The PDK used here is IHP SG13G2 with a modified .lib file: the timing, capacitance and power values were changed, while the .lef, .gds and wire RC files are unchanged. All results below are for the modified .lib, and differ from what the original PDK gives.

==> src/rtl/alu_ctrl_pkg.sv <==
// Shared constants for the ALU control pipeline: ALU codes, opcode/funct encodings
// and the mult/div occupancy FSM state type.
package alu_ctrl_pkg;

  localparam int unsigned CODE_W   = 4;
  localparam int unsigned FIELD_W  = 6;
  localparam int unsigned MD_CNT_W = 4;

  typedef logic [CODE_W-1:0]  alu_code_t;
  typedef logic [FIELD_W-1:0] field_t;

  localparam alu_code_t ALU_ADD  = 4'd0;
  localparam alu_code_t ALU_SUB  = 4'd1;
  localparam alu_code_t ALU_AND  = 4'd2;
  localparam alu_code_t ALU_OR   = 4'd3;
  localparam alu_code_t ALU_XOR  = 4'd4;
  localparam alu_code_t ALU_NOR  = 4'd5;
  localparam alu_code_t ALU_SLT  = 4'd6;
  localparam alu_code_t ALU_SLTU = 4'd7;
  localparam alu_code_t ALU_SLL  = 4'd8;
  localparam alu_code_t ALU_SRL  = 4'd9;
  localparam alu_code_t ALU_SRA  = 4'd10;
  localparam alu_code_t ALU_LUI  = 4'd11;
  localparam alu_code_t ALU_MULT = 4'd12;
  localparam alu_code_t ALU_DIV  = 4'd13;

  localparam field_t OP_RTYPE = 6'b000000;
  localparam field_t OP_ADDI  = 6'b001000;
  localparam field_t OP_ADDIU = 6'b001001;
  localparam field_t OP_LW    = 6'b100011;
  localparam field_t OP_SW    = 6'b101011;
  localparam field_t OP_BEQ   = 6'b000100;
  localparam field_t OP_BNE   = 6'b000101;
  localparam field_t OP_SLTI  = 6'b001010;
  localparam field_t OP_ANDI  = 6'b001100;
  localparam field_t OP_ORI   = 6'b001101;
  localparam field_t OP_XORI  = 6'b001110;
  localparam field_t OP_LUI   = 6'b001111;

  localparam field_t FN_ADD  = 6'b100000;
  localparam field_t FN_ADDU = 6'b100001;
  localparam field_t FN_SUB  = 6'b100010;
  localparam field_t FN_SUBU = 6'b100011;
  localparam field_t FN_AND  = 6'b100100;
  localparam field_t FN_OR   = 6'b100101;
  localparam field_t FN_XOR  = 6'b100110;
  localparam field_t FN_NOR  = 6'b100111;
  localparam field_t FN_SLT  = 6'b101010;
  localparam field_t FN_SLTU = 6'b101011;
  localparam field_t FN_SLL  = 6'b000000;
  localparam field_t FN_SRL  = 6'b000010;
  localparam field_t FN_SRA  = 6'b000011;
  localparam field_t FN_MULT = 6'b011000;
  localparam field_t FN_DIV  = 6'b011010;

  typedef enum logic {IDLE = 1'b0, BUSY = 1'b1} md_state_t;

endpackage

==> src/rtl/alu_ctrl_dec.sv <==
// Combinational opcode/funct -> ALU control decode. Mult/div functs decode only when
// ALU_CTRL_MD_EN is defined; otherwise they fall through to illegal.
module alu_ctrl_dec
  import alu_ctrl_pkg::*;
(
  input  logic [FIELD_W-1:0] i_opcode,
  input  logic [FIELD_W-1:0] i_funct,
  output logic [CODE_W-1:0]  o_code,
  output logic               o_illegal
);

  always_comb begin
    o_code    = ALU_ADD;
    o_illegal = 1'b0;
    case (i_opcode)
      OP_RTYPE: begin
        case (i_funct)
          FN_ADD, FN_ADDU: o_code = ALU_ADD;
          FN_SUB, FN_SUBU: o_code = ALU_SUB;
          FN_AND:          o_code = ALU_AND;
          FN_OR:           o_code = ALU_OR;
          FN_XOR:          o_code = ALU_XOR;
          FN_NOR:          o_code = ALU_NOR;
          FN_SLT:          o_code = ALU_SLT;
          FN_SLTU:         o_code = ALU_SLTU;
          FN_SLL:          o_code = ALU_SLL;
          FN_SRL:          o_code = ALU_SRL;
          FN_SRA:          o_code = ALU_SRA;
`ifdef ALU_CTRL_MD_EN
          FN_MULT:         o_code = ALU_MULT;
          FN_DIV:          o_code = ALU_DIV;
`endif
          default:         o_illegal = 1'b1;
        endcase
      end
      OP_ADDI, OP_ADDIU, OP_LW, OP_SW: o_code = ALU_ADD;
      OP_BEQ, OP_BNE:                  o_code = ALU_SUB;
      OP_SLTI:                         o_code = ALU_SLT;
      OP_ANDI:                         o_code = ALU_AND;
      OP_ORI:                          o_code = ALU_OR;
      OP_XORI:                         o_code = ALU_XOR;
      OP_LUI:                          o_code = ALU_LUI;
      default:                         o_illegal = 1'b1;
    endcase
  end

endmodule

==> src/rtl/alu_ctrl_pipe.sv <==
// Single-stage registered ALU control decode with valid/ready handshake. Defining
// ALU_CTRL_MD_EN adds MULT/DIV decode and an MD_LAT-cycle occupancy FSM.
module alu_ctrl_pipe
  import alu_ctrl_pkg::*;
#(
  parameter int unsigned ALUOPW = 4,
  parameter int unsigned MD_LAT = 4
) (
  input  logic              clk,
  input  logic              rst,
  input  logic              in_valid,
  output logic              in_ready,
  input  logic [5:0]        opcode,
  input  logic [5:0]        funct,
  output logic              out_valid,
  input  logic              out_ready,
  output logic [ALUOPW-1:0] aluop,
  output logic              illegal,
  output logic              md_busy
);

  logic              w_accept;
  logic [CODE_W-1:0] w_code;
  logic              w_illegal;
  logic              r_out_valid;
  logic [ALUOPW-1:0] r_aluop;
  logic              r_illegal;

  alu_ctrl_dec u_dec (
    .i_opcode  (opcode),
    .i_funct   (funct),
    .o_code    (w_code),
    .o_illegal (w_illegal)
  );

  // Stall while the output slot is held or the multi-cycle unit is occupied.
  assign in_ready = (!r_out_valid | out_ready) & !md_busy;
  assign w_accept = in_valid & in_ready;

  always_ff @(posedge clk or posedge rst) begin
    if (rst) begin
      r_out_valid <= 1'b0;
      r_aluop     <= '0;
      r_illegal   <= 1'b0;
    end else if (w_accept) begin
      r_out_valid <= 1'b1;
      r_aluop     <= ALUOPW'(w_code);
      r_illegal   <= w_illegal;
    end else if (out_ready) begin
      r_out_valid <= 1'b0;
    end
  end

  assign out_valid = r_out_valid;
  assign aluop     = r_aluop;
  assign illegal   = r_illegal;

`ifdef ALU_CTRL_MD_EN
  md_state_t           r_state;
  md_state_t           w_state_nxt;
  logic [MD_CNT_W-1:0] r_cnt;
  logic [MD_CNT_W-1:0] w_cnt_nxt;
  logic                w_md_start;

  assign w_md_start = w_accept & !w_illegal & (MD_LAT != 0) &
                      ((w_code == ALU_MULT) | (w_code == ALU_DIV));

  always_ff @(posedge clk or posedge rst) begin
    if (rst) begin
      r_state <= IDLE;
      r_cnt   <= '0;
    end else begin
      r_state <= w_state_nxt;
      r_cnt   <= w_cnt_nxt;
    end
  end

  // Counter holds remaining busy cycles including the current one.
  always_comb begin
    w_state_nxt = r_state;
    w_cnt_nxt   = r_cnt;
    case (r_state)
      IDLE: begin
        if (w_md_start) begin
          w_state_nxt = BUSY;
          w_cnt_nxt   = MD_CNT_W'(MD_LAT);
        end
      end
      BUSY: begin
        w_cnt_nxt = r_cnt - MD_CNT_W'(1);
        if (r_cnt <= MD_CNT_W'(1)) begin
          w_state_nxt = IDLE;
        end
      end
      default: begin
        w_state_nxt = IDLE;
        w_cnt_nxt   = '0;
      end
    endcase
  end

  assign md_busy = (r_state == BUSY);
`else
  assign md_busy = 1'b0;
`endif

endmodule
==> config.mk <==
export PLATFORM = ihp-sg13g2
export DESIGN_NAME = alu_ctrl_pipe
export DESIGN_NICKNAME = d
export VERILOG_FILES = /design/src/rtl/alu_ctrl_pkg.sv /design/src/rtl/alu_ctrl_dec.sv /design/src/rtl/alu_ctrl_pipe.sv
export SDC_FILE = /design/constraint.sdc
export NUM_CORES = 1
export LEC_CHECK = 0
export BUFFER_PORTS_ARGS = -buffer_cell sg13g2_buf_4
export CAP_MARGIN = 20
export CORE_AREA = 25 25 88 91
export DETAILED_ROUTE_END_ITERATION = 12
export DIE_AREA = 0 0 113 116
export GPL_ROUTABILITY_DRIVEN = 0
export GPL_TIMING_DRIVEN = 0
export HOLD_SLACK_MARGIN = 0.12
export LIB_FILES = /design/modified/sg13g2_stdcell_typ_1p20V_25C.lib
export SYNTH_ARGS = -nofsm -noshare
export SYNTH_HDL_FRONTEND = slang
export SYNTH_SLANG_ARGS = --single-unit
==> constraint.sdc <==
create_clock -name clk -period 2.2 [get_ports clk]
set_clock_uncertainty 0.2 [all_clocks]
set_input_delay 0.44 -clock clk [delete_from_list [all_inputs] [get_ports clk]]
set_output_delay 0.44 -clock clk [all_outputs]
set_load 0.02 [all_outputs]
==> ihp-sg13g2_excerpts/config.mk <==
# Excerpt of ihp-sg13g2/config.mk
# The design's config.mk overrides what is set with ?=.
export DONT_USE_CELLS += \
sg13g2_lgcp_1 \
sg13g2_sighold \
sg13g2_slgcp_1 \
sg13g2_dfrbp_2
export IO_PLACER_V ?= Metal2
export IO_PLACER_H ?= Metal3
export CORE_MARGIN ?= 17.5
export PLACE_DENSITY ?= 0.65
export MIN_ROUTING_LAYER    ?= Metal2
export MAX_ROUTING_LAYER    ?= Metal5
==> ihp-sg13g2_excerpts/tech.lef <==
# Excerpt of ihp-sg13g2/lef/sg13g2_tech.lef
LAYER Metal1
  TYPE ROUTING ;
  DIRECTION HORIZONTAL ;
  PITCH 0.42 ;
  WIDTH 0.16 ;
END Metal1
LAYER Metal2
  TYPE ROUTING ;
  DIRECTION VERTICAL ;
  PITCH 0.48 ;
  WIDTH 0.20 ;
END Metal2
LAYER Metal3
  TYPE ROUTING ;
  DIRECTION HORIZONTAL ;
  PITCH 0.42 ;
  WIDTH 0.20 ;
END Metal3
LAYER Metal4
  TYPE ROUTING ;
  DIRECTION VERTICAL ;
  PITCH 0.48 ;
  WIDTH 0.20 ;
END Metal4
LAYER Metal5
  TYPE ROUTING ;
  DIRECTION HORIZONTAL ;
  PITCH 0.42 ;
  WIDTH 0.20 ;
END Metal5
# Excerpt of ihp-sg13g2/lef/sg13g2_stdcell.lef
SITE CoreSite
  CLASS CORE ;
  SIZE 0.48 BY 3.78 ;
END CoreSite
==> ihp-sg13g2_excerpts/setRC.tcl <==
# Excerpt of ihp-sg13g2/setRC.tcl
# kohm/um and pF/um, for estimates until the routed wires are extracted.
set_layer_rc -layer Metal2 -resistance 2.53519E-03 -capacitance 1.69121E-04
set_layer_rc -layer Metal3 -resistance 1.54329E-03 -capacitance 1.82832E-04
set_layer_rc -layer Metal4 -resistance 6.31424E-04 -capacitance 1.66454E-04
set_layer_rc -layer Metal5 -resistance 6.84051E-04 -capacitance 8.57431E-05
set_wire_rc -signal -resistance 2.07259E-03 -capacitance 1.73072E-04
set_wire_rc -clock -resistance 2.48603E-03 -capacitance 1.44812E-04
==> ihp-sg13g2_excerpts/modified/cells.lib <==
/* modified .lib: these are not the original PDK's values */
/* An excerpt, not the whole library; the values are the modified ones that the flow read. Cells:
   for some kinds of gate, the type with the most instances after synthesis of run 1. It also covers
   part of the worst setup path after synthesis of run 1. Delay tables are given for some arcs of
   that path, cut to the rows and columns near its slews and loads. Further tables are examples,
   with their first few index points only. Other cells, attributes and tables are omitted. */
/* /design/modified/sg13g2_stdcell_typ_1p20V_25C.lib (modified) */
library (sg13g2_stdcell_typ_1p20V_25C) {
  delay_model : table_lookup;
  capacitive_load_unit (1,pf);
  leakage_power_unit : "1pW";
  time_unit : "1ns";
  voltage_unit : "1V";
  input_threshold_pct_fall : 50;
  input_threshold_pct_rise : 50;
  nom_voltage : 1.2;
  output_threshold_pct_fall : 50;
  output_threshold_pct_rise : 50;
  slew_lower_threshold_pct_fall : 20;
  slew_lower_threshold_pct_rise : 20;
  slew_upper_threshold_pct_fall : 80;
  slew_upper_threshold_pct_rise : 80;
  power_lut_template (POWER_7x7ds1) {
    variable_1 : input_transition_time;
    variable_2 : total_output_net_capacitance;
  }
  lu_table_template (TIMING_DELAY_7x7ds1) {
    variable_1 : input_net_transition;
    variable_2 : total_output_net_capacitance;
  }
  power_lut_template (passive_POWER_7x1ds1) {
    variable_1 : input_transition_time;
  }
  cell (sg13g2_a22oi_1) {
    area : 10.8486;
    cell_leakage_power : 201.354;
    pin (Y) {
      direction : "output";
      function : "!((A1*A2)+(B1*B2))";
      max_capacitance : 0.3;
      timing () {
        related_pin : "A1";
        timing_sense : negative_unate;
        timing_type : combinational;
        cell_rise (TIMING_DELAY_7x7ds1) {
          index_1 ("0.0186, 0.0966, 0.174");
          index_2 ("0.001, 0.0234, 0.039");
          values ( \
            "0.0659719, 0.226371, 0.336404", \
            "0.100074, 0.267004, 0.377492", \
            "0.120354, 0.300826, 0.412303" \
          );
        }
      }
    }
    pin (A1) {
      direction : "input";
      capacitance : 0.00328983;
    }
    pin (A2) {
      direction : "input";
      capacitance : 0.00328143;
    }
    pin (B1) {
      direction : "input";
      capacitance : 0.00322014;
    }
    pin (B2) {
      direction : "input";
      capacitance : 0.00319631;
    }
  }
  cell (sg13g2_and2_1) {
    area : 9.072;
    cell_leakage_power : 243.57;
    pin (X) {
      direction : "output";
      function : "(A*B)";
      max_capacitance : 0.3;
      timing () {
        related_pin : "A";
        timing_sense : positive_unate;
        timing_type : combinational;
        cell_rise (TIMING_DELAY_7x7ds1) {
          index_1 ("0.0186, 0.0966, 0.174");
          index_2 ("0.001, 0.0234");
          values ( \
            "0.0749162, 0.152643", \
            "0.111291, 0.190117", \
            "0.13516, 0.21492" \
          );
        }
      }
    }
    pin (A) {
      direction : "input";
      capacitance : 0.00325448;
    }
    pin (B) {
      direction : "input";
      capacitance : 0.00324623;
    }
  }
  cell (sg13g2_buf_1) {
    area : 7.2576;
    cell_leakage_power : 118.039;
    pin (X) {
      direction : "output";
      function : "A";
      max_capacitance : 0.3;
      timing () {
        related_pin : "A";
        timing_sense : positive_unate;
        timing_type : combinational;
        cell_rise (TIMING_DELAY_7x7ds1) {
          index_1 ("0.0186, 0.0966");
          index_2 ("0.001, 0.0234");
          values ( \
            "0.0636172, 0.147603", \
            "0.106207, 0.191012" \
          );
        }
      }
    }
    pin (A) {
      direction : "input";
      capacitance : 0.00271607;
    }
  }
  cell (sg13g2_dfrbpq_1) {
    area : 48.9888;
    cell_leakage_power : 893.403;
    pin (Q) {
      direction : "output";
      function : "IQ";
      max_capacitance : 0.3;
      timing () {
        related_pin : "CLK";
        timing_sense : non_unate;
        timing_type : rising_edge;
        cell_rise (TIMING_DELAY_7x7ds1) {
          index_1 ("0.0186, 0.0966");
          index_2 ("0.001, 0.0234, 0.039");
          values ( \
            "0.129739, 0.183891, 0.219844", \
            "0.160923, 0.215553, 0.251601" \
          );
        }
      }
    }
    pin (CLK) {
      direction : "input";
      capacitance : 0.00310204;
      internal_power () {
        rise_power (passive_POWER_7x1ds1) {
          index_1 ("0.0186, 0.0966, 0.174");
          values ( \
            "0.0121515, 0.0117266, 0.0117556" \
          );
        }
      }
    }
    pin (D) {
      direction : "input";
      capacitance : 0.00158997;
    }
    pin (RESET_B) {
      direction : "input";
      capacitance : 0.00569706;
    }
    ff (IQ,IQN) {
      clear : "RESET_B'";
      clocked_on : "CLK";
      next_state : "D";
    }
  }
  cell (sg13g2_inv_1) {
    area : 5.4432;
    cell_leakage_power : 56.0728;
    pin (Y) {
      direction : "output";
      function : "!(A)";
      max_capacitance : 0.3;
      timing () {
        related_pin : "A";
        timing_sense : negative_unate;
        timing_type : combinational;
        cell_rise (TIMING_DELAY_7x7ds1) {
          index_1 ("0.0186, 0.0966");
          index_2 ("0.001, 0.0234, 0.039");
          values ( \
            "0.0211816, 0.0874438, 0.131981", \
            "0.0410284, 0.1312, 0.177512" \
          );
        }
      }
    }
    pin (A) {
      direction : "input";
      capacitance : 0.00329757;
    }
  }
  cell (sg13g2_mux2_1) {
    area : 18.144;
    cell_leakage_power : 201.998;
    pin (X) {
      direction : "output";
      function : "(!S*A0)+(S*A1)";
      max_capacitance : 0.3;
      timing () {
        related_pin : "A0";
        timing_sense : positive_unate;
        timing_type : combinational;
        cell_rise (TIMING_DELAY_7x7ds1) {
          index_1 ("0.0186, 0.0966, 0.174");
          index_2 ("0.001, 0.0234");
          values ( \
            "0.0855388, 0.162", \
            "0.12399, 0.200812", \
            "0.150155, 0.227944" \
          );
        }
      }
    }
    pin (A0) {
      direction : "input";
      capacitance : 0.00286397;
    }
    pin (A1) {
      direction : "input";
      capacitance : 0.00297115;
    }
    pin (S) {
      direction : "input";
      capacitance : 0.00520182;
    }
  }
  cell (sg13g2_nand2_1) {
    area : 7.2576;
    pin (Y) {
      direction : "output";
      function : "!(A*B)";
      max_capacitance : 0.3;
      timing () {
        related_pin : "B";
        timing_sense : negative_unate;
        timing_type : combinational;
        cell_fall (TIMING_DELAY_7x7ds1) {
          index_1 ("0.0186, 0.0966, 0.174");
          index_2 ("0.001, 0.0234, 0.039, 0.0648");
          values ( \
            "0.0308536, 0.112794, 0.168836, 0.261464", \
            "0.0525311, 0.145253, 0.201985, 0.294841", \
            "0.0650947, 0.172796, 0.232322, 0.326453" \
          );
        }
      }
    }
    pin (A) {
      direction : "input";
      capacitance : 0.00317452;
    }
    pin (B) {
      direction : "input";
      capacitance : 0.00327593;
    }
  }
  cell (sg13g2_nand2b_1) {
    area : 9.072;
    cell_leakage_power : 191.641;
    pin (Y) {
      direction : "output";
      function : "!(!A_N*B)";
      max_capacitance : 0.3;
      timing () {
        related_pin : "A_N";
        timing_sense : positive_unate;
        timing_type : combinational;
        cell_rise (TIMING_DELAY_7x7ds1) {
          index_1 ("0.0186, 0.0966");
          index_2 ("0.0234, 0.039");
          values ( \
            "0.103455, 0.141754", \
            "0.133307, 0.17177" \
          );
        }
      }
      internal_power () {
        related_pin : "B";
        rise_power (POWER_7x7ds1) {
          index_1 ("0.0186, 0.0966, 0.174");
          index_2 ("0.001, 0.0234, 0.039");
          values ( \
            "0.00275006, 0.00295616, 0.0029209", \
            "0.00255532, 0.00277861, 0.00281113", \
            "0.00273083, 0.00269739, 0.00274666" \
          );
        }
      }
    }
    pin (A_N) {
      direction : "input";
      capacitance : 0.0024664;
    }
    pin (B) {
      direction : "input";
      capacitance : 0.00332791;
    }
  }
  cell (sg13g2_nor2b_1) {
    area : 9.072;
    cell_leakage_power : 214.926;
    pin (Y) {
      direction : "output";
      function : "!(A+!B_N)";
      max_capacitance : 0.3;
      timing () {
        related_pin : "A";
        timing_sense : negative_unate;
        timing_type : combinational;
        cell_rise (TIMING_DELAY_7x7ds1) {
          index_1 ("0.0186, 0.0966, 0.174");
          index_2 ("0.001, 0.0234, 0.039");
          values ( \
            "0.0275512, 0.131109, 0.20144", \
            "0.0454382, 0.158621, 0.229042", \
            "0.0550807, 0.184706, 0.256237" \
          );
        }
      }
    }
    pin (A) {
      direction : "input";
      capacitance : 0.00324506;
    }
    pin (B_N) {
      direction : "input";
      capacitance : 0.00251518;
    }
  }
  cell (sg13g2_o21ai_1) {
    area : 9.072;
    cell_leakage_power : 110.177;
    pin (Y) {
      direction : "output";
      function : "!((A1+A2)*B1)";
      max_capacitance : 0.3;
      timing () {
        related_pin : "A2";
        timing_sense : negative_unate;
        timing_type : combinational;
        cell_rise (TIMING_DELAY_7x7ds1) {
          index_1 ("0.0186, 0.0966");
          index_2 ("0.001, 0.0234");
          values ( \
            "0.0672564, 0.248819", \
            "0.101082, 0.289791" \
          );
        }
      }
      internal_power () {
        related_pin : "B1";
        rise_power (POWER_7x7ds1) {
          index_1 ("0.0186, 0.0966, 0.174");
          index_2 ("0.001, 0.0234");
          values ( \
            "0.00239933, 0.00312693", \
            "0.00218205, 0.00279254", \
            "0.00239212, 0.0025876" \
          );
        }
      }
    }
    pin (A1) {
      direction : "input";
      capacitance : 0.00350641;
    }
    pin (A2) {
      direction : "input";
      capacitance : 0.00347422;
    }
    pin (B1) {
      direction : "input";
      capacitance : 0.00333802;
    }
  }
  cell (sg13g2_or2_2) {
    area : 10.8864;
    cell_leakage_power : 282.44;
    pin (X) {
      direction : "output";
      function : "(A+B)";
      max_capacitance : 0.6;
      timing () {
        related_pin : "A";
        timing_sense : positive_unate;
        timing_type : combinational;
        cell_fall (TIMING_DELAY_7x7ds1) {
          index_1 ("0.0966, 0.174, 0.3294");
          index_2 ("0.001, 0.0468");
          values ( \
            "0.140639, 0.214082", \
            "0.162667, 0.237114", \
            "0.197361, 0.275184" \
          );
        }
      }
    }
    pin (A) {
      direction : "input";
      capacitance : 0.00223504;
    }
    pin (B) {
      direction : "input";
      capacitance : 0.0020781;
    }
  }
  cell (sg13g2_tielo) {
    area : 7.2576;
    cell_leakage_power : 101.812;
    pin (L_LO) {
      direction : "output";
      function : "0";
    }
  }
  cell (sg13g2_xnor2_1) {
    area : 14.5152;
    cell_leakage_power : 159.709;
    pin (Y) {
      direction : "output";
      function : "!(A^B)";
      max_capacitance : 0.3;
      timing () {
        related_pin : "A";
        timing_sense : non_unate;
        timing_type : combinational;
        cell_rise (TIMING_DELAY_7x7ds1) {
          index_1 ("0.0186, 0.0966, 0.174");
          index_2 ("0.001, 0.0234, 0.039");
          values ( \
            "0.0571159, 0.195736, 0.290164", \
            "0.0860347, 0.229512, 0.324323", \
            "0.104, 0.258685, 0.354315" \
          );
        }
      }
    }
    pin (A) {
      direction : "input";
      capacitance : 0.0075332;
    }
    pin (B) {
      direction : "input";
      capacitance : 0.00681834;
    }
  }
}
The following results are with the modified .lib, not the original.
# [Word-level counts from Yosys, hierarchy flattened]
# Index checks and enable logic that the tools add are counted.
[op_classes] n_lt_le_gt_ge=0 n_eq_ne=23 n_reduce_logical=8 n_mul=0 add_sub_neg=0 n_div=0 n_mux=6 shifts=0 bitwise=2
[ops] op="6-bit equality test, second input constant" count=12
[ops] op="6-bit by 4-bit equality test with 1-bit output, second input constant" count=7
[ops] op="4-bit case mux with 10 select lines" count=1
[ops] op="4-bit case mux with 7 select lines" count=1
[ops] op="13-bit OR reduction" count=1
[ops] op="6-bit by 2-bit equality test with 1-bit output, second input constant" count=2
[ops] op="6-bit by 3-bit equality test with 1-bit output, second input constant" count=2
[ops] op="6-bit zero test" count=2
[ops] op="11-bit OR reduction" count=1
[ops] op="2-bit OR reduction" count=2
[ops] op="1-bit two-way mux" count=3
[ops] op="1-bit case mux with 2 select lines" count=1
[ops] op="2-bit nonzero test" count=1
[ops] op="1-bit bitwise AND" count=1
[ops] op="1-bit zero test" count=1
[ops] op="1-bit bitwise OR" count=1
[totals] mem_bits_ro=0 in_bits=16 latchBits=0 mem_count=0 mem_bits_rw=0 output_inout_bits=8 elab_cells=42 ff_bits=6

# [Depth between registers and ports, before layout]
# Gate-level depths: netlist of run 1.
[logic_depth] depth_word=4 ltp_mapped=4 mapped_depth_nobuf=4

# [Cells and area by module]
# From an unflattened synthesis of run 1, not the netlist that was laid out.
[unflattened] hier_cells=63 area_unflattened_um2=876.2
[modules_own_cells] module="alu_ctrl_pipe" cells_each=17 instances=1 area_each_um2=439.1
[modules_own_cells] module="alu_ctrl_dec" cells_each=46 instances=1 area_each_um2=437.2

# [Least setup slack after synthesis of run 1]
# OpenSTA, ideal clock, no wires.
[synth_timing] kind="in2reg" start="in out_ready" end="reg r_aluop[1] (netlist: aluop[1])" setup_slack_ns=0.931 arrival_ns=0.961 stages=4 cell_sequence="nand2b_1 -> nand2_1 -> or2_2 -> o21ai_1"
[synth_via] elab_chain_len=2
[synth_rtl] element="start, declared" line_no="alu_ctrl_pipe.sv:16" text="input logic out_ready,"
[synth_rtl] element="1-bit bitwise OR" line_no="alu_ctrl_pipe.sv:37" text="assign in_ready = (!r_out_valid | out_ready) & !md_busy;"
[synth_rtl] element="1-bit bitwise AND" line_no="alu_ctrl_pipe.sv:38" text="assign w_accept = in_valid & in_ready;"
[synth_rtl] element="end signal, assigned" line_no="alu_ctrl_pipe.sv:47" text="r_aluop <= ALUOPW'(w_code);"
[synth_rtl] element="end, declared" line_no="alu_ctrl_pipe.sv:26" text="logic [ALUOPW-1:0] r_aluop;"
# Every way passes these cells.
# A chain may end at the register's enable or synchronous reset.

# [Final worst setup path of run 1]
[layout_timing] start="in out_ready" end="out in_ready"
[layout_via] elab_chain_len=1
[layout_rtl] element="1-bit bitwise OR" line_no="alu_ctrl_pipe.sv:37"
[layout_rtl] element="end, declared" line_no="alu_ctrl_pipe.sv:12" text="output logic in_ready,"
# Every way passes these cells.

# [The excerpt's cells in the synthesized netlist of run 1]
[synth_cells_by_type] cell_type="o21ai_1" count=7 area_um2=63.5
[synth_cells_by_type] cell_type="dfrbpq_1" count=6 area_um2=293.9
[synth_cells_by_type] cell_type="nand2b_1" count=6 area_um2=54.4
[synth_cells_by_type] cell_type="inv_1" count=6 area_um2=32.7
[synth_cells_by_type] cell_type="a22oi_1" count=5 area_um2=54.2
[synth_cells_by_type] cell_type="nor2b_1" count=5 area_um2=45.4
[synth_cells_by_type] cell_type="nand2_1" count=4 area_um2=29.0
[synth_cells_by_type] cell_type="and2_1" count=3 area_um2=27.2
[synth_cells_by_type] cell_type="mux2_1" count=2 area_um2=36.3
[synth_cells_by_type] cell_type="xnor2_1" count=1 area_um2=14.5
[synth_cells_by_type] cell_type="or2_2" count=1 area_um2=10.9
[synth_cells_by_type] cell_type="buf_1" count=1 area_um2=7.3
[synth_cells_by_type] cell_type="tielo" count=1 area_um2=7.3
[synth_cells_by_type] cell_type="types not in the excerpt (11)" count=20 area_um2=230.4
[synth_cells_by_type] cell_type="all cells" count=68 area_um2=907.0

# [Slew, load and delay along the worst setup path after synthesis of run 1]
# OpenSTA, ideal clock, no wires.
[synth_path_start] kind="in2reg" input_arrival_ns=0.4400
[synth_arcs] cell_type="nand2b_1" pins="A_N->Y" edges="rise->rise" input_slew_ns=0.0000 fanout=5 output_load_pF=0.0335 arc_delay_ns=0.1212
[synth_arcs] cell_type="nand2_1" pins="B->Y" edges="rise->fall" input_slew_ns=0.1336 fanout=7 output_load_pF=0.0252 arc_delay_ns=0.1652
[synth_arcs] cell_type="or2_2" pins="A->X" edges="fall->fall" input_slew_ns=0.1394 fanout=1 output_load_pF=0.0033 arc_delay_ns=0.1565
[synth_arcs] cell_type="o21ai_1" pins="A2->Y" edges="fall->rise" input_slew_ns=0.0326 fanout=1 output_load_pF=0.0016 arc_delay_ns=0.0780
[synth_path_end] arrival_ns=0.9609 t_required_ns=1.8917 setup_slack_ns=0.9308

The following results are with the modified .lib, not the original.
==> results.json, run 1 <==
{
  "die_h_um": 116,
  "grt_usage_pct": 2.45,
  "final.period_utilization_pct": 65.9,
  "relSlewSlack_pct": 92.6,
  "synth_compound_area_share_pct": 16.4,
  "p_leak_nw": 297,
  "syn_area_per_cell_sq_um": 13.3,
  "yosysWarnings": 1,
  "cts_tree": "built",
  "hold_path.class": "reg -> reg",
  "die_area_sq_mm": 0.0131,
  "antenna_found_initial": 0,
  "synth_area_sq_um": 907,
  "drive_gt1_share_pct": 29.9,
  "critPathMaxStageDelay_ns": 0.16,
  "cts_max_level": 1,
  "hold_ws_ns": 0.136,
  "routed_wl_mm": 2.19,
  "final_cell_mix": "buf_4 (22), o21ai_1 (7), nand2b_1 (6), inv_1 (6), dfrbpq_1 (6)",
  "finalCriticalPeriod_ns": 1.45,
  "synth_xor_xnor_area_share_pct": 3.20,
  "cts_resized": 0,
  "clock_sinks": 6,
  "worstPathCellList": "buf_4 > nand2b_1 > buf_4",
  "power.density_mw_per_mm2": 271,
  "vdd_drop_max_mv": 0.915,
  "cp_num_buf_inv": 2,
  "numPortBuffers": 22,
  "via_per_inst": 5.36,
  "ys_types": 24,
  "synthesis.nets": 84,
  "wl_metal3_mm": 1.03,
  "drtIter0Drc": 43,
  "wl_per_cell_um": 22.6,
  "final_common_cell": "buf_4",
  "die_w_um": 113,
  "cp_top_family": "buffers and inverters",
  "grt_pass1_vias": 557,
  "grt_pass1_wl_mm": 3.51,
  "ys_seq_area_share_pct": 32.4,
  "grt_overflow": 0,
  "drv_slew": 0,
  "status": "complete, no violations",
  "synth-main-ff-cell": "dfrbpq_1",
  "cp_max_fo": 5,
  "cp_data_required_time_ns": 1.56,
  "finalSetupViolations": 0,
  "cts_setup_buffers": 0,
  "synth_top_area_cell": "dfrbpq_1",
  "synthTopCellsByArea": "dfrbpq_1 (32%), nand3b_1 (7.0%), o21ai_1 (7.0%)",
  "metal2Wirelength_mm": 1.16,
  "critical_path_class": "in -> out",
  "fin_tns_setup_ns": 0,
  "dpl.cell_count": 90,
  "drc_errors": 0,
  "drv_fanout": 0,
  "drv_cap": 0,
  "dp_hpwl_mm": 1.85,
  "n_antenna_cell": 0,
  "tap_cells": 0,
  "root_buffer": "buf_2",
  "path_clk_slew_ns": 0.05,
  "hold_viol": 0,
  "crit_path_end_kind": "primary output",
  "clock_path_buffers": 2,
  "final_nets": 115,
  "routed-wl-metal4_um": 2,
  "path_common_cell": "buf_4",
  "syn_to_final_growth_pct": 45.4,
  "rsz0062_at_grt": "false",
  "critical_path_arrival_ns": 0.81,
  "grt_max_degree": 8,
  "start_util_pct": 22.6,
  "synth_comb_area_leader": "simple AND/OR/NAND/NOR gates",
  "slowest_stage": "buf_4",
  "pin_count": 24,
  "clk-insertion-delay-late_ns": 0.19,
  "core_sq_mm": 0.00401,
  "cts_made_buffers": 3,
  "ant_nets": 0,
  "synthCells": 68,
  "synth-seq-cells": 6,
  "synth-simple-area-share_pct": 38.8,
  "vias": 520,
  "synth_top_area_share_pct": 32.4,
  "rows": 17,
  "fmax_mhz": 690,
  "synth_mux_area_share_pct": 4.00,
  "tightest_slew_ns": 0.185,
  "stdcell_count": 97,
  "dr.pass1.iters": 3,
  "start_kind": "input port"
}
## worst register-to-register path, stage by stage (launching register included)
cell,delay [ns]
dfrbpq_1,0.16
dlygate4sd3_1,0.48
inv_1,0.04
a22oi_1,0.10
## synth_stat cells (all sizes together), types with 2 or more instances
master / number
o21ai: 7
nand2: 4
and2: 3
inv: 6
dfrbpq: 6
nor2b: 5
nand3b: 5
nand2b: 6
a21oi: 2
nor2: 4
mux2: 2
or2: 2
a22oi: 5
nand4: 3
## kinds of logic (layout without fill, tap and decap cells)
family                 count (synthesis)  after routing
AND/OR/NAND/NOR                       35             35
AO/OA/AOI/OAI                         15             15
buffers and inverters                  7             36
flip-flops                             6              6
XOR/XNOR                               2              2
multiplexers                           2              2
other                                  1              1
## registers in the layout, summed over array words and instances (netlist names)
signal / cells
out_valid: 1
aluop: 4
illegal: 1
## worst paths after layout
kind                           start        end  slack, ns  cells after the start
min                        out_valid  out_valid       0.14                      2
max in group asynchronous        rst    illegal       1.39                      2
max                        out_ready   in_ready       0.75                      3
min in group asynchronous        rst   aluop[0]       0.39                      2
min reg2reg                out_valid  out_valid       0.14                      2
max reg2reg                 aluop[0]   aluop[0]       1.11                      3
## timing repair
action,in CTS,in global routing
endpoints found under the hold margin,4,0
endpoints found under the setup margin,0,0
hold buffers,4,0
## layout make-up
type / instances / area (sq um)
Fill cell: 278 / 2690
Multi-Input combinational cell: 54 / 566
Timing Repair Buffer: 26 / 385
Sequential cell: 6 / 294
Inverter: 6 / 32.7
Clock buffer: 3 / 27.2
Buffer: 1 / 7.26
Tie cell: 1 / 7.26
## through the flow
step	power [W]	instance area (sq um)	setup WS, ns	utilization [%]
final	0.000357	1320	0.750	32.9
after global routing	0.000372	1320	0.718	32.9
after CTS	0.000359	1320	0.734	32.9
after detailed placement	0.000270	1230	0.738	30.6
after global placement	0.000269	1230	0.748	30.6
after floorplan	0.000212	907	0.931	-
## routing by layer
metal / global-route usage, % / part of all wire (%)
Metal5: 0 / 0
Metal4: 0 / 0.091
Metal3: 3.92 / 47
Metal2: 6.08 / 53
## where the power goes
group,internal (W),switching [W]
clock,0.0000534,0.0000247
combinational,0.0000749,0.0000330
sequential,0.000168,0.00000248
Power figures use the tool's default switching activity.
==> run 2, diff against run 1 <==
- clock period: 2.2 -> 1.2 ns (I/O delays scaled with it)
The following results are with the modified .lib, not the original.
==> results.json, run 2 (synthesis results as in run 1) <==
{
  "p_leak_nw": 295,
  "start_kind": "register",
  "hold_path.class": "in -> reg",
  "grt_max_degree": 8,
  "tightest_slew_ns": 0.185,
  "cts_tree": "built",
  "vias": 522,
  "grt_pass1_vias": 560,
  "finalCriticalPeriod_ns": 1.09,
  "numPortBuffers": 22,
  "cts_setup_buffers": 0,
  "worstPathCellList": "dlygate4sd3_1 > inv_1 > a22oi_1",
  "relSlewSlack_pct": 92.6,
  "tap_cells": 0,
  "syn_to_final_growth_pct": 47.2,
  "critPathMaxStageDelay_ns": 0.48,
  "clock_sinks": 6,
  "largest_reg_flops": 4,
  "clk-insertion-delay-late_ns": 0.19,
  "status": "complete, no violations",
  "cts_resized": 0,
  "grt_usage_pct": 2.46,
  "drtIter0Drc": 49,
  "drv_fanout": 0,
  "via_per_inst": 5.33,
  "wl_metal3_mm": 1.03,
  "crit_path_end_kind": "register",
  "critical_path_class": "reg -> reg",
  "cp_data_required_time_ns": 1.08,
  "drive_gt1_share_pct": 29.6,
  "clock_path_buffers": 2,
  "grt_pass1_wl_mm": 3.53,
  "fmax_mhz": 920,
  "cp_max_fo": 2,
  "pin_count": 24,
  "core_sq_mm": 0.00401,
  "n_antenna_cell": 0,
  "critical_path_arrival_ns": 0.97,
  "routed-wl-metal4_um": 2,
  "rsz0062_at_grt": "false",
  "slowest_stage": "dlygate4sd3_1",
  "vdd_drop_max_mv": 1.68,
  "total_power_w": 0.000658,
  "die_h_um": 116,
  "cts_made_buffers": 3,
  "antenna_found_initial": 0,
  "die_w_um": 113,
  "rows": 17,
  "wl_per_cell_um": 22.4,
  "fin_ws_ns": 0.113,
  "cts_max_level": 1,
  "power.density_mw_per_mm2": 492,
  "hold_viol": 0,
  "root_buffer": "buf_2",
  "dp_slack_ns": -0.0229,
  "finalSetupViolations": 0,
  "cp_num_buf_inv": 2,
  "dp_hpwl_mm": 1.85,
  "drc_errors": 0,
  "fin_tns_setup_ns": 0,
  "path_clk_slew_ns": 0.05,
  "routed_wl_mm": 2.19,
  "hold_ws_ns": 0.129,
  "start_util_pct": 22.6,
  "final.period_utilization_pct": 90.6,
  "metal2Wirelength_mm": 1.17,
  "drv_slew": 0,
  "drv_cap": 0,
  "grt_overflow": 0,
  "final_cell_mix": "buf_4 (22), o21ai_1 (7), nand2b_1 (6), inv_1 (6), dfrbpq_1 (6)",
  "cp_top_family": "buffers and inverters",
  "ant_nets": 0,
  "dr.pass1.iters": 3,
  "die_area_sq_mm": 0.0131,
  "final_nets": 116,
  "final_common_cell": "buf_4"
}
[run 2: cell types whose count changed in the layout (fill, tap and decap cells not counted)]
cell and change:
dlygate4sd3_1 +1
[run 2: layer usage]
metal | part of all wire, % | up-vias | GRT usage (%)
Metal3 | 47 | 2 | 3.92
Metal4 | 0.091 | 0 | 0
Metal1 | - | 300 | -
Metal2 | 53 | 220 | 6.12
Metal5 | 0 | - | 0
[run 2: what timing repair did]
action	4_1_cts	5_1_grt
hold buffers	5	0
setup endpoints to repair	0	0
endpoints found under the hold margin	5	0
[run 2: layout make-up]
cell class              count  area [sq um]
clock buffers               3          27.2
inverters                   6          32.7
repair buffers             27           401
flip-flops and latches      6           294
tie cells                   1          7.26
fillers                   278          2670
plain buffers               1          7.26
multi-input cells          54           566
[run 2: report_power, final]
group / total (W) / switching (W) / internal [W]
registers: 0.000313 / 0.00000454 / 0.000308
logic: 0.000201 / 0.0000606 / 0.000141
clock network: 0.000144 / 0.0000453 / 0.0000979
total: 0.000658 / 0.000110 / 0.000547
[run 2: path summary, 6_finish.rpt]
path	from	end	slack [ns]	cells past startpoint
setup / recovery	aluop[0]	aluop[0]	0.11	3
hold / removal	out_ready	out_valid	0.13	3
setup reg to reg	aluop[0]	aluop[0]	0.11	3
hold reg to reg	out_valid	out_valid	0.14	2
max in group asynchronous	rst	illegal	0.59	2
min in group asynchronous	rst	aluop[0]	0.19	2
[run 2: metrics by stage]
stage	area [sq um]	utilization, %	cells
2_1_floorplan	907	-	68
3_3_place_gp	1230	30.6	90
3_5_place_dp	1230	30.6	90
4_1_cts	1340	33.3	98
5_1_grt	1340	33.3	98
6_report	1340	33.3	98
[run 2: worst min-delay path: stages]
cell and delay (ns):
buf_4 0.08, nand2b_1 0.11, nand2b_1 0.06
==> run 3, diff against run 2 <==
- clock period: 1.2 -> 0.98 ns (I/O delays scaled with it)
The following results are with the modified .lib, not the original.
==> results.json, run 3 (synthesis results as in run 1) <==
{
  "wl_per_cell_um": 21.6,
  "drv_cap": 0,
  "rsz0062_at_grt": "true",
  "grt_pass1_wl_mm": 3.21,
  "finalCriticalPeriod_ns": 0.941,
  "vdd_drop_max_mv": 2.03,
  "routed-wl-metal4_um": 12,
  "relSlewSlack_pct": 92.9,
  "vias": 513,
  "fill_cells": 271,
  "drv_slew": 0,
  "metal2Wirelength_mm": 1.09,
  "die_h_um": 116,
  "grt_max_degree": 8,
  "status": "complete, but fails checks",
  "clk-insertion-delay-late_ns": 0.19,
  "fmax_mhz": 1060,
  "final_common_cell": "buf_4",
  "critical_path_class": "in -> reg",
  "cp_max_fo": 4,
  "hold_ws_ns": -0.0174,
  "hold_path.class": "in -> reg",
  "start_util_pct": 22.6,
  "cts_max_level": 1,
  "fin_tns_setup_ns": 0,
  "die_w_um": 113,
  "use_metal2_pct": 5.27,
  "drive_gt1_share_pct": 34.4,
  "syn_to_final_growth_pct": 51.4,
  "core_sq_mm": 0.00401,
  "hold_viol": 1,
  "grt_usage_pct": 2.22,
  "final_cell_mix": "buf_4 (19), o21ai_1 (7), inv_1 (6)",
  "largest_reg_flops": 4,
  "drc_errors": 0,
  "critical_path_arrival_ns": 0.84,
  "cts_tree": "built",
  "place_area_sq_mm": 0.00123,
  "rows": 17,
  "power.density_mw_per_mm2": 597,
  "via_per_inst": 5.34,
  "die_area_sq_mm": 0.0131,
  "multiInputGateArea_sq_um": 575,
  "gr-usage-metal3_pct": 3.75,
  "routed_wl_mm": 2.07,
  "pin_count": 24,
  "cp_data_required_time_ns": 0.88,
  "numPortBuffers": 22,
  "ant_nets": 0,
  "final_area_sq_mm": 0.00137,
  "p_leak_nw": 297,
  "antenna_found_initial": 0,
  "drv_fanout": 0,
  "violations": "negative hold slack",
  "cts_made_buffers": 3,
  "regArea_sq_um": 296,
  "clock_sinks": 6,
  "dp_hpwl_mm": 1.77,
  "final_nets": 114,
  "drtIter0Drc": 31,
  "root_buffer": "buf_2",
  "path_clk_slew_ns": 0.05,
  "grt_most_used_layer": "Metal2",
  "dr.pass1.iters": 4,
  "clock_path_buffers": 2,
  "start_kind": "input port",
  "grt_overflow": 0,
  "wl_metal3_um": 970,
  "metal4_usage_pct": 0,
  "finalSetupViolations": 0,
  "tightest_slew_ns": 0.178,
  "n_antenna_cell": 0,
  "final.period_utilization_pct": 96.1,
  "tap_cells": 0,
  "crit_path_end_kind": "register",
  "grt_pass1_vias": 557
}
## run 3: changes by cell type in the layout (fill, tap and decap cells not counted), sizes merged
cell,before,now
dlygate4sd3,5,0
buf,26,29
## run 3: path summary, 6_finish.rpt
| check | depth (start not counted) | startpoint | endpoint | slack (ns) |
|---|---|---|---|---|
| worst max-delay path | 5 | opcode[3] | aluop[3] | 0.04 |
| worst min-delay path | 2 | in_valid | out_valid | -0.02 |
| worst max register to register | 5 | out_valid | aluop[1] | 0.07 |
| worst min register to register | 2 | aluop[0] | aluop[0] | 0.09 |
| max in group asynchronous | 2 | rst | out_valid | 0.43 |
| min in group asynchronous | 2 | rst | out_valid | 0.14 |
## run 3: layout make-up
type                    count  share of cell area [%]
clock buffers               3                    1.98
plain buffers               1                   0.528
inverters                   6                    2.38
repair buffers             25                    31.2
flip-flops and latches      6                    21.5
multi-input cells          54                    41.9
tie cells                   1                   0.528
## run 3: critical path: stages
cell and delay [ns]:
buf_16 0.07, nor4_2 0.12, nand3b_1 0.15, o21ai_1 0.16, mux2_1 0.13
## run 3: where the power goes
group	switching [W]	total [W]	internal [W]
Combinational	0.0000729	0.000257	0.000184
Sequential	0.00000646	0.000385	0.000378
Clock	0.0000579	0.000178	0.000120
## run 3: layer usage
metal / vias up / part of all wire (%)
Metal1: 298 / -
Metal4: 0 / 0.58
Metal3: 5 / 47
Metal2: 210 / 52
Metal5: - / 0
## run 3: metrics by stage
stage / utilization, % / total power (W) / instances / setup WS [ns]
5_1_grt: 34.3 / 0.000853 / 96 / -0.00613
4_1_cts: 31.6 / 0.000783 / 94 / 0.000858
3_5_place_dp: 30.7 / 0.000606 / 90 / -0.202
6_report: 34.3 / 0.000820 / 96 / 0.0386
2_1_floorplan: - / 0.000477 / 68 / -0.00828
3_3_place_gp: 30.7 / 0.000604 / 90 / -0.189
## run 3: timing repair
action	4_1_cts	5_1_grt
setup endpoints to repair	1	6
hold endpoints to repair	5	4
pin swaps	0	4
setup buffers	1	2
resized for setup	0	8
